===== config.mk =====
export PLATFORM = ihp-sg13g2
export DESIGN_NAME = vfu_result_wb_arbiter
export DESIGN_NICKNAME = d
export VERILOG_FILES = /design/src/rtl/vfu_result_wb_arbiter_pkg.sv /design/src/rtl/vfu_result_wb_arbiter_fifo.sv /design/src/rtl/vfu_result_wb_arbiter.sv
export SDC_FILE = /design/constraint.sdc
export NUM_CORES = 1
export LEC_CHECK = 0
export BUFFER_PORTS_ARGS = -buffer_cell sg13g2_buf_4
export CAP_MARGIN = 20
export CORE_UTILIZATION = 58
export CTS_BUF_LIST = sg13g2_buf_2 sg13g2_buf_4 sg13g2_buf_8
export DETAILED_ROUTE_END_ITERATION = 8
export GPL_ROUTABILITY_DRIVEN = 1
export PLACE_DENSITY = 0.85
export SETUP_SLACK_MARGIN = 0.05
export SYNTH_ARGS = -nofsm -noshare
export SYNTH_HDL_FRONTEND = slang
export SYNTH_SLANG_ARGS = --single-unit

===== constraint.sdc =====
create_clock -name clk_i -period 1.7 [get_ports clk_i]
set_clock_uncertainty 0.15 [all_clocks]
set_input_delay 0.085 -clock clk_i [delete_from_list [all_inputs] [get_ports clk_i]]
set_output_delay 0.085 -clock clk_i [all_outputs]
set_load 0.05 [all_outputs]

===== src/rtl/vfu_result_wb_arbiter_pkg.sv =====
// vfu_result_wb_arbiter_pkg: shared types for the VFU result writeback arbiter.
package vfu_result_wb_arbiter_pkg;
    localparam int unsigned NrVInsn = 8;
    localparam int unsigned ELEN = 64;
    typedef logic [$clog2(NrVInsn)-1:0] vid_t;
    typedef logic [ELEN-1:0] elen_t;
    typedef enum logic {WbSrcAlu = 1'b0, WbSrcMfpu = 1'b1} wb_src_e;
    function automatic logic [NrVInsn-1:0] vid_onehot(vid_t id);
        return {{(NrVInsn-1){1'b0}}, 1'b1} << id;
    endfunction
endpackage


===== src/rtl/vfu_result_wb_arbiter_fifo.sv =====
// vfu_wb_fifo: register-array FIFO exposing every slot and its valid bit.
module vfu_wb_fifo #(
    parameter int unsigned Depth = 2,
    parameter type dtype = logic
) (
    input  logic             clk_i,
    input  logic             rst_ni,
    input  logic             push,
    input  dtype             data,
    input  logic             pop,
    output logic             full,
    output logic             empty,
    output dtype             head,
    output logic [Depth-1:0] valid,
    output dtype             entries [Depth]
);
    localparam int unsigned PtrW = $clog2(Depth);
    logic [PtrW-1:0] wr_ptr, rd_ptr;
    logic push_en, pop_en;
    dtype mem [Depth];
    assign full    = &valid;
    assign empty   = ~|valid;
    assign push_en = push & ~full;
    assign pop_en  = pop & ~empty;
    assign head    = mem[rd_ptr];
    assign entries = mem;
    // Slot validity is tracked per entry so the owner can scan all buffered ids.
    always_ff @(posedge clk_i or negedge rst_ni) begin
        if (!rst_ni) begin
            wr_ptr <= '0;
            rd_ptr <= '0;
            valid  <= '0;
        end else begin
            if (push_en) wr_ptr <= wr_ptr + 1'b1;
            if (pop_en) rd_ptr <= rd_ptr + 1'b1;
            for (int i = 0; i < Depth; i++)
                valid[i] <= (valid[i] & ~(pop_en & (rd_ptr == PtrW'(i)))) | (push_en & (wr_ptr == PtrW'(i)));
        end
    end
    always_ff @(posedge clk_i) begin
        if (push_en) mem[wr_ptr] <= data;
    end
endmodule


===== src/rtl/vfu_result_wb_arbiter.sv =====
// vfu_result_wb_arbiter: buffers ALU/MFPU results and round-robins them onto one VRF write port.
module vfu_result_wb_arbiter
    import vfu_result_wb_arbiter_pkg::*;
#(
    parameter int unsigned NrLanes   = 0,
    parameter type         vaddr_t   = logic,
    parameter int unsigned FifoDepth = 2
) (
    input  logic                 clk_i,
    input  logic                 rst_ni,
    input  logic                 alu_result_req_i,
    input  vid_t                 alu_result_id_i,
    input  vaddr_t               alu_result_addr_i,
    input  elen_t                alu_result_wdata_i,
    input  logic [ELEN/8-1:0]    alu_result_be_i,
    output logic                 alu_result_gnt_o,
    input  logic                 mfpu_result_req_i,
    input  vid_t                 mfpu_result_id_i,
    input  vaddr_t               mfpu_result_addr_i,
    input  elen_t                mfpu_result_wdata_i,
    input  logic [ELEN/8-1:0]    mfpu_result_be_i,
    output logic                 mfpu_result_gnt_o,
    output logic                 vrf_req_o,
    output vid_t                 vrf_id_o,
    output vaddr_t               vrf_addr_o,
    output elen_t                vrf_wdata_o,
    output logic [ELEN/8-1:0]    vrf_be_o,
    output logic                 vrf_src_o,
    input  logic                 vrf_gnt_i,
    output logic [NrVInsn-1:0]   wb_pending_o
);
    localparam int unsigned DataWidth = $bits(elen_t);
    typedef logic [DataWidth/8-1:0] strb_t;
    typedef struct packed {
        vid_t   id;
        vaddr_t addr;
        elen_t  wdata;
        strb_t  be;
    } wb_entry_t;
    wb_entry_t alu_in, mfpu_in, alu_head, mfpu_head, sel_head;
    wb_entry_t alu_entries [FifoDepth];
    wb_entry_t mfpu_entries [FifoDepth];
    logic [FifoDepth-1:0] alu_valid, mfpu_valid;
    logic alu_full, alu_empty, mfpu_full, mfpu_empty, lock_q, wr_fire;
    wb_src_e sel, lock_src_q, rr_last_q;
    assign alu_in  = '{id: alu_result_id_i, addr: alu_result_addr_i, wdata: alu_result_wdata_i, be: alu_result_be_i};
    assign mfpu_in = '{id: mfpu_result_id_i, addr: mfpu_result_addr_i, wdata: mfpu_result_wdata_i, be: mfpu_result_be_i};
    // Grants look only at local FIFO state, keeping the VRF grant off the FU path.
    assign alu_result_gnt_o  = rst_ni & alu_result_req_i & ~alu_full;
    assign mfpu_result_gnt_o = rst_ni & mfpu_result_req_i & ~mfpu_full;
    vfu_wb_fifo #(.Depth(FifoDepth), .dtype(wb_entry_t)) i_alu_fifo (
        .clk_i   (clk_i),
        .rst_ni  (rst_ni),
        .push    (alu_result_gnt_o),
        .data    (alu_in),
        .pop     (wr_fire && sel == WbSrcAlu),
        .full    (alu_full),
        .empty   (alu_empty),
        .head    (alu_head),
        .valid   (alu_valid),
        .entries (alu_entries)
    );
    vfu_wb_fifo #(.Depth(FifoDepth), .dtype(wb_entry_t)) i_mfpu_fifo (
        .clk_i   (clk_i),
        .rst_ni  (rst_ni),
        .push    (mfpu_result_gnt_o),
        .data    (mfpu_in),
        .pop     (wr_fire && sel == WbSrcMfpu),
        .full    (mfpu_full),
        .empty   (mfpu_empty),
        .head    (mfpu_head),
        .valid   (mfpu_valid),
        .entries (mfpu_entries)
    );
    always_comb begin
        sel = WbSrcAlu;
        if (lock_q) sel = lock_src_q;
        else if (!alu_empty && !mfpu_empty) sel = (rr_last_q == WbSrcAlu) ? WbSrcMfpu : WbSrcAlu;
        else if (!mfpu_empty) sel = WbSrcMfpu;
    end
    assign vrf_req_o   = ~alu_empty | ~mfpu_empty;
    assign wr_fire     = vrf_req_o & vrf_gnt_i;
    assign sel_head    = (sel == WbSrcMfpu) ? mfpu_head : alu_head;
    assign vrf_id_o    = vrf_req_o ? sel_head.id : '0;
    assign vrf_addr_o  = vrf_req_o ? sel_head.addr : '0;
    assign vrf_wdata_o = vrf_req_o ? sel_head.wdata : '0;
    assign vrf_be_o    = vrf_req_o ? sel_head.be : '0;
    assign vrf_src_o   = vrf_req_o & (sel == WbSrcMfpu);
    // A stalled write keeps its source so the presented fields cannot change before the grant.
    always_ff @(posedge clk_i or negedge rst_ni) begin
        if (!rst_ni) begin
            lock_q     <= 1'b0;
            lock_src_q <= WbSrcAlu;
            rr_last_q  <= WbSrcAlu;
        end else begin
            lock_q <= vrf_req_o & ~vrf_gnt_i;
            if (vrf_req_o && !vrf_gnt_i) lock_src_q <= sel;
            if (wr_fire) rr_last_q <= sel;
        end
    end
    always_comb begin
        wb_pending_o = '0;
        for (int i = 0; i < FifoDepth; i++) begin
            if (alu_valid[i]) wb_pending_o = wb_pending_o | vid_onehot(alu_entries[i].id);
            if (mfpu_valid[i]) wb_pending_o = wb_pending_o | vid_onehot(mfpu_entries[i].id);
        end
    end
endmodule


==> results.toml, run 1 <==
[status]
status = "finished, violations left"
violations = "negative setup slack"

[cts]
clk_pin_slew_worst_paths_ns = 0.03
clockBufferDepth = 3
cts_root_buffer = "buf_8"
cts_tree = "done"
cts_inserted_buffers = 49
htree_levels = 3
clk-insertion-delay-late_ns = 0.29
clkSinkCount = 315

[worst_hold_path]
min_to = "i_alu_fifo.wr_ptr"
hp-start = "i_alu_fifo.wr_ptr"
hold_path.class = "flop to flop"
min_delay_path_depth = 1

[worst_setup_path]
worstPathArrival_ns = 1.58
worstPathRequired_ns = 1.46
r2r_slack_ns = 0.15
cp-end-kind = "output port"
cp-start-kind = "flop"
reg2regPathDepth = 7
worstPathMaxFanout = 8
r2r-start = "i_alu_fifo.valid[1]"
rr_endpoint = "i_alu_fifo.entries[93]"
path_class = "flop to output port"

[sta]
drv_fanout = 0
min_period_ns = 1.82
slew_headroom_pct = 88.2
setup_viol = 61
max_freq_mhz = 550
hold_viol = 0
fin_crit_sh_pct = 107
drv_slew = 0
rsz0062_at_grt = "yes"
postLayoutSetupSlackWorst_ns = -0.119
tightest_slew_ns = 0.297

[power_and_ir_drop]
power_w = 0.0406
p_leak_nw = 911
power.density_nw_per_um2 = 1030
vdd_drop_max_uv = 20400

[yosys]
ys_ff_latch = 315
seq_area_frac_synth_pct = 55.0
avgSynthCellArea_um2 = 23.1
synthMostInstantiatedCell = "mux2_1"
synth_common_cells = "381 x mux2_1, 315 x dfrbpq_1, 150 x nor3_1"
synth_top_cell_area_share_pct = 55.0
synthesis.area_um2 = 28100
synth_area_leaders = "dfrbpq_1 55%, mux2_1 25%, nor3_1 4.8%"
synth.distinct_cells = 29
netlist_instances = 1215
synthFlopType = "dfrbpq_1"
ys_warn_count = 1
yosysTopAreaCell = "dfrbpq_1"

[drt]
drt-initial-drc-count = 1130
first_pass_iters = 5
wl_um = 71700
wl_per_cell_um = 34.9
drc = 0
postRouteAntennaNets = 0
vias_per_cell = 6.35
vias = 13000

[grt]
grt_pass1_vias = 12700
overflow = 0
grt_pass1_wl_um = 97500
antenna_found_initial = 0
grt_max_degree = 9
track_usage_pct = 12.9

[floorplan]
dieWidth_um = 255
core_area_um2 = 47300
ios = 245
nWellTaps = 0
start_util_pct = 59.4
die_h_um = 255
die_area_um2 = 65000
rows = 57

[final_layout]
final_nets = 2211
fin_util_pct = 83.6
n_antenna_cell = 0
fin_area_um2 = 39500
drive_gt1_share_pct = 24.5
area_growth_syn_to_layout_pct = 40.8

[place]
io_buffer_count = 244
dpl_cell_area_um2 = 33700
dp_hpwl_um = 45200
place.gp.congestion = 0.536

[job]
cap_viol_max_count = 0
[metrics by stage]
| stage | worst slack, ns | cells | hold WS, ns | TNS (ns) |
|---|---|---|---|---|
| 5_1_grt | -0.172 | 2053 | 0.157 | -7.77 |
| 3_5_place_dp | 0.123 | 1820 | 0.134 | 0 |
| 6_report | -0.119 | 2053 | 0.144 | -2.73 |
| 2_1_floorplan | 0.150 | 1518 | 0.0320 | 0 |
| 3_3_place_gp | 0.172 | 1820 | 0.128 | 0 |
| 4_1_cts | -0.0478 | 2037 | 0.147 | -0.484 |
[layout by cell type (no fill, tap or decap), types with 4 or more instances in the layout]
cell type	instances
dlygate4sd3_1	156
nor2b_1	89
dfrbpq_1	311
nor3_1	63
nand3_1	6
tiehi	304
buf_16	13
nor3_2	91
buf_4	207
mux2_1	381
a22oi_1	14
buf_2	61
dfrbpq_2	4
inv_1	6
buf_1	96
and2_1	6
o21ai_1	6
nor2_1	7
buf_8	121
a221oi_1	76
nand2_1	14
[worst max-delay path, cell delays in order (launching register included)]
cell and delay [ns]:
dfrbpq_2 0.19, o21ai_1 0.15, nand3_1 0.16, buf_2 0.12
buf_8 0.09, buf_1 0.10, a221oi_1 0.26, nor3_2 0.11
buf_8 0.11
[state kept, by name (all words and copies together) (netlist names)]
register,count
i_alu_fifo.entries,152
i_mfpu_fifo.entries,152
i_alu_fifo.valid,2
i_mfpu_fifo.valid,2
i_alu_fifo.rd_ptr,1
i_alu_fifo.wr_ptr,1
i_mfpu_fifo.rd_ptr,1
i_mfpu_fifo.wr_ptr,1
lock_q,1
lock_src_q,1
rr_last_q,1
[routing by layer]
metal | track usage [%] | wire length (um) | vias to the layer above
Metal5 | 0 | 44 | -
Metal3 | 18.4 | 27500 | 713
Metal2 | 34.5 | 39200 | 6225
Metal4 | 0.213 | 5040 | 10
Metal1 | - | - | 6080
[worst max-delay path by stage]
stage,startpoint,endpoint,cells after the start
2_1_floorplan,i_alu_fifo.valid[0],vrf_be_o[0],8
3_3_place_gp,lock_q,vrf_wdata_o[34],6
3_5_place_dp,i_alu_fifo.valid[0],vrf_wdata_o[47],7
4_1_cts,i_alu_fifo.valid[1],vrf_wdata_o[34],8
5_1_grt,i_alu_fifo.valid[0],vrf_wdata_o[24],8
6_report,i_alu_fifo.valid[0],vrf_wdata_o[49],8
[timing repair]
item	in CTS	in global routing
endpoints found under the setup margin	77	77
pin swaps	24	68
hold endpoints to repair	318	0
hold buffers	156	0
setup buffers	11	17
gates resized for setup	104	145
[cell type report]
type                       count  area [um^2]
sequential                   315        15400
multi-input combinational    773        11600
timing repair buffer         605         9090
fill                        1400         7730
tie                          304         2210
clock buffer                  49         1160
inverter                       6         32.7
clock inverter                 1         10.9
[cells by family after synthesis]
kind of cell | share of synthesized area [%]
compound gates | 4.87
xor+xnor | 0.207
buf+inv | 5.97
flops | 55.0
mux | 24.6
other cells | 0.0259
simple gates | 9.31
[power by group]
part	total, W	internal [W]	switching (W)
clock network	0.00401	0.00213	0.00188
logic	0.0199	0.00988	0.00998
registers	0.0167	0.0151	0.00157
(Power assumes the default switching activity.)
==> inputs of run 2 (changes only) <==
--- a/config.mk
+++ b/config.mk
@@ -7,11 +7,11 @@
 export LEC_CHECK = 0
 export BUFFER_PORTS_ARGS = -buffer_cell sg13g2_buf_4
 export CAP_MARGIN = 20
-export CORE_UTILIZATION = 58
+export CORE_UTILIZATION = 63
 export CTS_BUF_LIST = sg13g2_buf_2 sg13g2_buf_4 sg13g2_buf_8
 export DETAILED_ROUTE_END_ITERATION = 8
 export GPL_ROUTABILITY_DRIVEN = 1
-export PLACE_DENSITY = 0.85
+export PLACE_DENSITY = 0.91
 export SETUP_SLACK_MARGIN = 0.05
 export SYNTH_ARGS = -nofsm -noshare
 export SYNTH_HDL_FRONTEND = slang
==> constraint.sdc (replaced) <==
create_clock -name clk_i -period 2.15 [get_ports clk_i]
set_clock_uncertainty 0.15 [all_clocks]
set_input_delay 0.1075 -clock clk_i [delete_from_list [all_inputs] [get_ports clk_i]]
set_output_delay 0.1075 -clock clk_i [all_outputs]
set_load 0.05 [all_outputs]
==> results.toml, run 2 (same netlist as run 1, synthesis figures left out) <==
[floorplan]
dieWidth_um = 246
start_util_pct = 64.1
core_area_um2 = 43800
nWellTaps = 0
die_h_um = 246
die_area_um2 = 60600
ios = 245
rows = 55

[cts]
clk_pin_slew_worst_paths_ns = 0.03
cts_root_buffer = "buf_8"
clk-insertion-delay-late_ns = 0.28
clkSinkCount = 315
cts_tree = "done"
htree_levels = 3
clockBufferDepth = 3
cts_inserted_buffers = 49

[sta]
max_freq_mhz = 500
postLayoutSetupSlackWorst_ns = 0.150
drv_slew = 0
min_period_ns = 2.00
tightest_slew_ns = 0.690
fin_crit_sh_pct = 93.0
drv_fanout = 0
setup_viol = 0
hold_viol = 0
hold_slack_ns = 0.0453
tns_ns = 0
slew_headroom_pct = 72.5
rsz0062_at_grt = "yes"

[final_layout]
drive_gt1_share_pct = 17.5
most-common-layout-cells = "381 x mux2_1, 312 x dfrbpq_1, 304 x tiehi"
n_antenna_cell = 0
layout_commonest_cell = "mux2_1"
area_growth_syn_to_layout_pct = 33.4
fin_util_pct = 85.5
final_nets = 2184

[grt]
overflow = 0
track_usage_pct = 14.9
grt_max_degree = 9
grt_pass1_vias = 13100
antenna_found_initial = 0
grt_pass1_wl_um = 104000

[drt]
drc = 0
first_pass_iters = 5
vias_per_cell = 6.33
wl_um = 69500
wl_per_cell_um = 34.3
postRouteAntennaNets = 0
drt-initial-drc-count = 1156
vias = 12800

[power_and_ir_drop]
vdd_drop_max_uv = 15200
p_leak_nw = 783
power.density_nw_per_um2 = 784
power_w = 0.0293

[worst_setup_path]
worstPathRequired_ns = 1.89
path_class = "flop to output port"
r2r_slack_ns = 0.49
cp-end-kind = "output port"
worstPathMaxFanout = 8
worstPathArrival_ns = 1.74
cp-start-kind = "flop"

[place]
dp_hpwl_um = 45800
place_worst_setup_slack_ns = 0.410
io_buffer_count = 244
place.gp.congestion = 0.543

[status]
status = "completed"

[job]
cap_viol_max_count = 0

[worst_hold_path]
hold_path.class = "input port to asynchronous set/reset pin"
-- run 2: final timing paths --
path | endpoint | startpoint | cells past startpoint
min reg2reg | i_alu_fifo.wr_ptr | i_alu_fifo.wr_ptr | 1
min | i_alu_fifo.valid[0] | rst_ni | 2
max in group asynchronous | lock_q | rst_ni | 3
min in group clk_i | i_alu_fifo.wr_ptr | i_alu_fifo.wr_ptr | 1
max reg2reg | i_mfpu_fifo.entries[20] | i_mfpu_fifo.valid[0] | 5
max | vrf_wdata_o[21] | i_mfpu_fifo.rd_ptr | 6
-- run 2: area by class of cell --
type | instances | area [um^2]
Tie cell | 304 | 2210
Sequential cell | 315 | 15400
Inverter | 6 | 32.7
Clock inverter | 1 | 10.9
Fill cell | 1237 | 6370
Multi-Input combinational cell | 773 | 11000
Clock buffer | 49 | 1160
Timing Repair Buffer | 578 | 7640
-- run 2: what timing repair did --
item,in CTS,in global routing
setup endpoints to repair,0,65
setup buffers,0,1
hold buffers,157,0
hold endpoints to repair,314,0
resized for setup,0,19
-- run 2: through the flow --
stage | cells | area [um^2]
3_5_place_dp | 1818 | 33700
6_report | 2026 | 37400
2_1_floorplan | 1518 | 30300
4_1_cts | 2025 | 37400
3_3_place_gp | 1817 | 33600
5_1_grt | 2026 | 37400
-- run 2: power breakdown --
part | total, W | internal (W) | switching (W)
Combinational | 0.0130 | 0.00584 | 0.00717
Sequential | 0.0132 | 0.0119 | 0.00125
Clock | 0.00314 | 0.00169 | 0.00145
Total | 0.0293 | 0.0195 | 0.00987
-- run 2: critical path, stage by stage (launching register included) --
cell      delay, ns
dfrbpq_1       0.32
buf_1          0.21
buf_1          0.21
buf_1          0.21
a221oi_1       0.13
nor3_1         0.18
buf_4          0.19
-- run 2: routing by layer --
| layer | GRT usage [%] | routed length (um) |
|---|---|---|
| Metal3 | 20.1 | 26900 |
| Metal4 | 0.876 | 4920 |
| Metal2 | 41.2 | 37700 |
| Metal5 | 0 | 0 |
==> inputs of run 3 (changes only) <==
--- a/config.mk
+++ b/config.mk
@@ -11,7 +11,7 @@
 export CTS_BUF_LIST = sg13g2_buf_2 sg13g2_buf_4 sg13g2_buf_8
 export DETAILED_ROUTE_END_ITERATION = 8
 export GPL_ROUTABILITY_DRIVEN = 1
-export PLACE_DENSITY = 0.91
+export PLACE_DENSITY = 0.95
 export SETUP_SLACK_MARGIN = 0.05
 export SYNTH_ARGS = -nofsm -noshare
 export SYNTH_HDL_FRONTEND = slang
==> results.toml, run 3 (same netlist as run 1, synthesis figures left out) <==
[status]
status = "completed"

[sta]
tns_ns = 0
rsz0062_at_grt = "yes"
setup_viol = 0
hold_slack_ns = 0.147
slew_headroom_pct = 87.6
drv_slew = 0
tightest_slew_ns = 0.312
min_period_ns = 2.00
max_freq_mhz = 499
drv_fanout = 0
postLayoutSetupSlackWorst_ns = 0.147
hold_viol = 0
fin_crit_sh_pct = 93.2

[worst_setup_path]
cp-start-kind = "flop"
worstPathRequired_ns = 1.89
worstPathArrival_ns = 1.75
cp-end-kind = "output port"
reg2regPathDepth = 7
worstPathMaxFanout = 8
path_class = "flop to output port"

[place]
dp_hpwl_um = 47600
place.gp.congestion = 0.555
io_buffer_count = 244
place_worst_setup_slack_ns = 0.465

[cts]
cts_setup_buffers = 0
htree_levels = 3
cts_tree = "done"
cts_root_buffer = "buf_8"
clockBufferDepth = 3
clk_pin_slew_worst_paths_ns = 0.03
clk-insertion-delay-late_ns = 0.28
clkSinkCount = 315
cts_inserted_buffers = 49

[grt]
antenna_found_initial = 0
grt_pass1_vias = 13500
grt_pass1_wl_um = 110000
grt_max_degree = 9
overflow = 0
track_usage_pct = 16.0

[drt]
wl_per_cell_um = 37.1
first_pass_iters = 5
postRouteAntennaNets = 0
drt-initial-drc-count = 1306
drc = 0
vias_per_cell = 6.56
vias = 13200
wl_um = 74900

[floorplan]
die_h_um = 246
die_area_um2 = 60600
rows = 55
nWellTaps = 0
dieWidth_um = 246
start_util_pct = 64.1
ios = 245
core_area_um2 = 43800

[final_layout]
area_growth_syn_to_layout_pct = 32.8
most-common-layout-cells = "381 x mux2_1, 315 x dfrbpq_1, 304 x tiehi"
n_antenna_cell = 0
layout_commonest_cell = "mux2_1"
drive_gt1_share_pct = 16.9
fin_util_pct = 85.1
final_nets = 2179

[power_and_ir_drop]
p_leak_nw = 794
power_w = 0.0297
power.density_nw_per_um2 = 797
vdd_drop_max_uv = 9050

[worst_hold_path]
min_delay_path_depth = 1
hold_path.class = "flop to flop"

[job]
cap_viol_max_count = 0
-- run 3: cell types whose count changed in the layout (fill, tap and decap cells not counted) --
cell / before / now
buf_4: 254 / 249
nand2_1: 15 / 14
dfrbpq_2: 3 / 0
dfrbpq_1: 312 / 315
nand2_2: 0 / 1
buf_8: 56 / 50
buf_1: 127 / 132
buf_2: 33 / 34
-- run 3: critical path: stages, from the launching register on --
cell and delay, ns:
dfrbpq_1 0.23, o21ai_1 0.17, nand3_1 0.14, buf_2 0.17
buf_1 0.14, buf_2 0.13, a221oi_1 0.26, nor3_2 0.09
buf_4 0.12
-- run 3: path summary, 6_finish.rpt --
check | start | endpoint | slack (ns)
max in group asynchronous | rst_ni | lock_q | 1.27
min | i_alu_fifo.wr_ptr | i_alu_fifo.wr_ptr | 0.15
min reg2reg | i_alu_fifo.wr_ptr | i_alu_fifo.wr_ptr | 0.15
max reg2reg | i_mfpu_fifo.valid[0] | i_mfpu_fifo.entries[93] | 0.46
min in group asynchronous | rst_ni | i_mfpu_fifo.wr_ptr | 0.28
max | i_alu_fifo.valid[0] | vrf_wdata_o[62] | 0.15
-- run 3: layer usage --
metal | up-vias | GRT usage, % | routed length, um
Metal3 | 806 | 21.0 | 28500
Metal5 | - | 0 | 44
Metal1 | 6011 | - | -
Metal2 | 6426 | 43.4 | 39600
Metal4 | 5 | 2.28 | 6770
-- run 3: stage by stage --
stage	std cells	cell area, um^2
finish	2021	37300
global route	2021	37300
CTS	2021	37200
detailed placement	1814	33500
floorplan	1518	30300
global placement	1814	33500
-- run 3: final cells by class --
cell class	count	area, um^2
Clock inverter	1	10.9
Sequential cell	315	15400
Fill cell	1234	6540
Inverter	6	32.7
Tie cell	304	2210
Multi-Input combinational cell	773	11000
Clock buffer	49	1160
Timing Repair Buffer	573	7470
-- run 3: what timing repair did --
action,in CTS,in global routing
resized for setup,0,12
endpoints found under the hold margin,317,0
endpoints found under the setup margin,0,29
hold buffers,157,0
-- run 3: where the power goes --
part           internal (W)  switching (W)
Combinational       0.00579        0.00744
Clock               0.00169        0.00151
Sequential           0.0119        0.00131
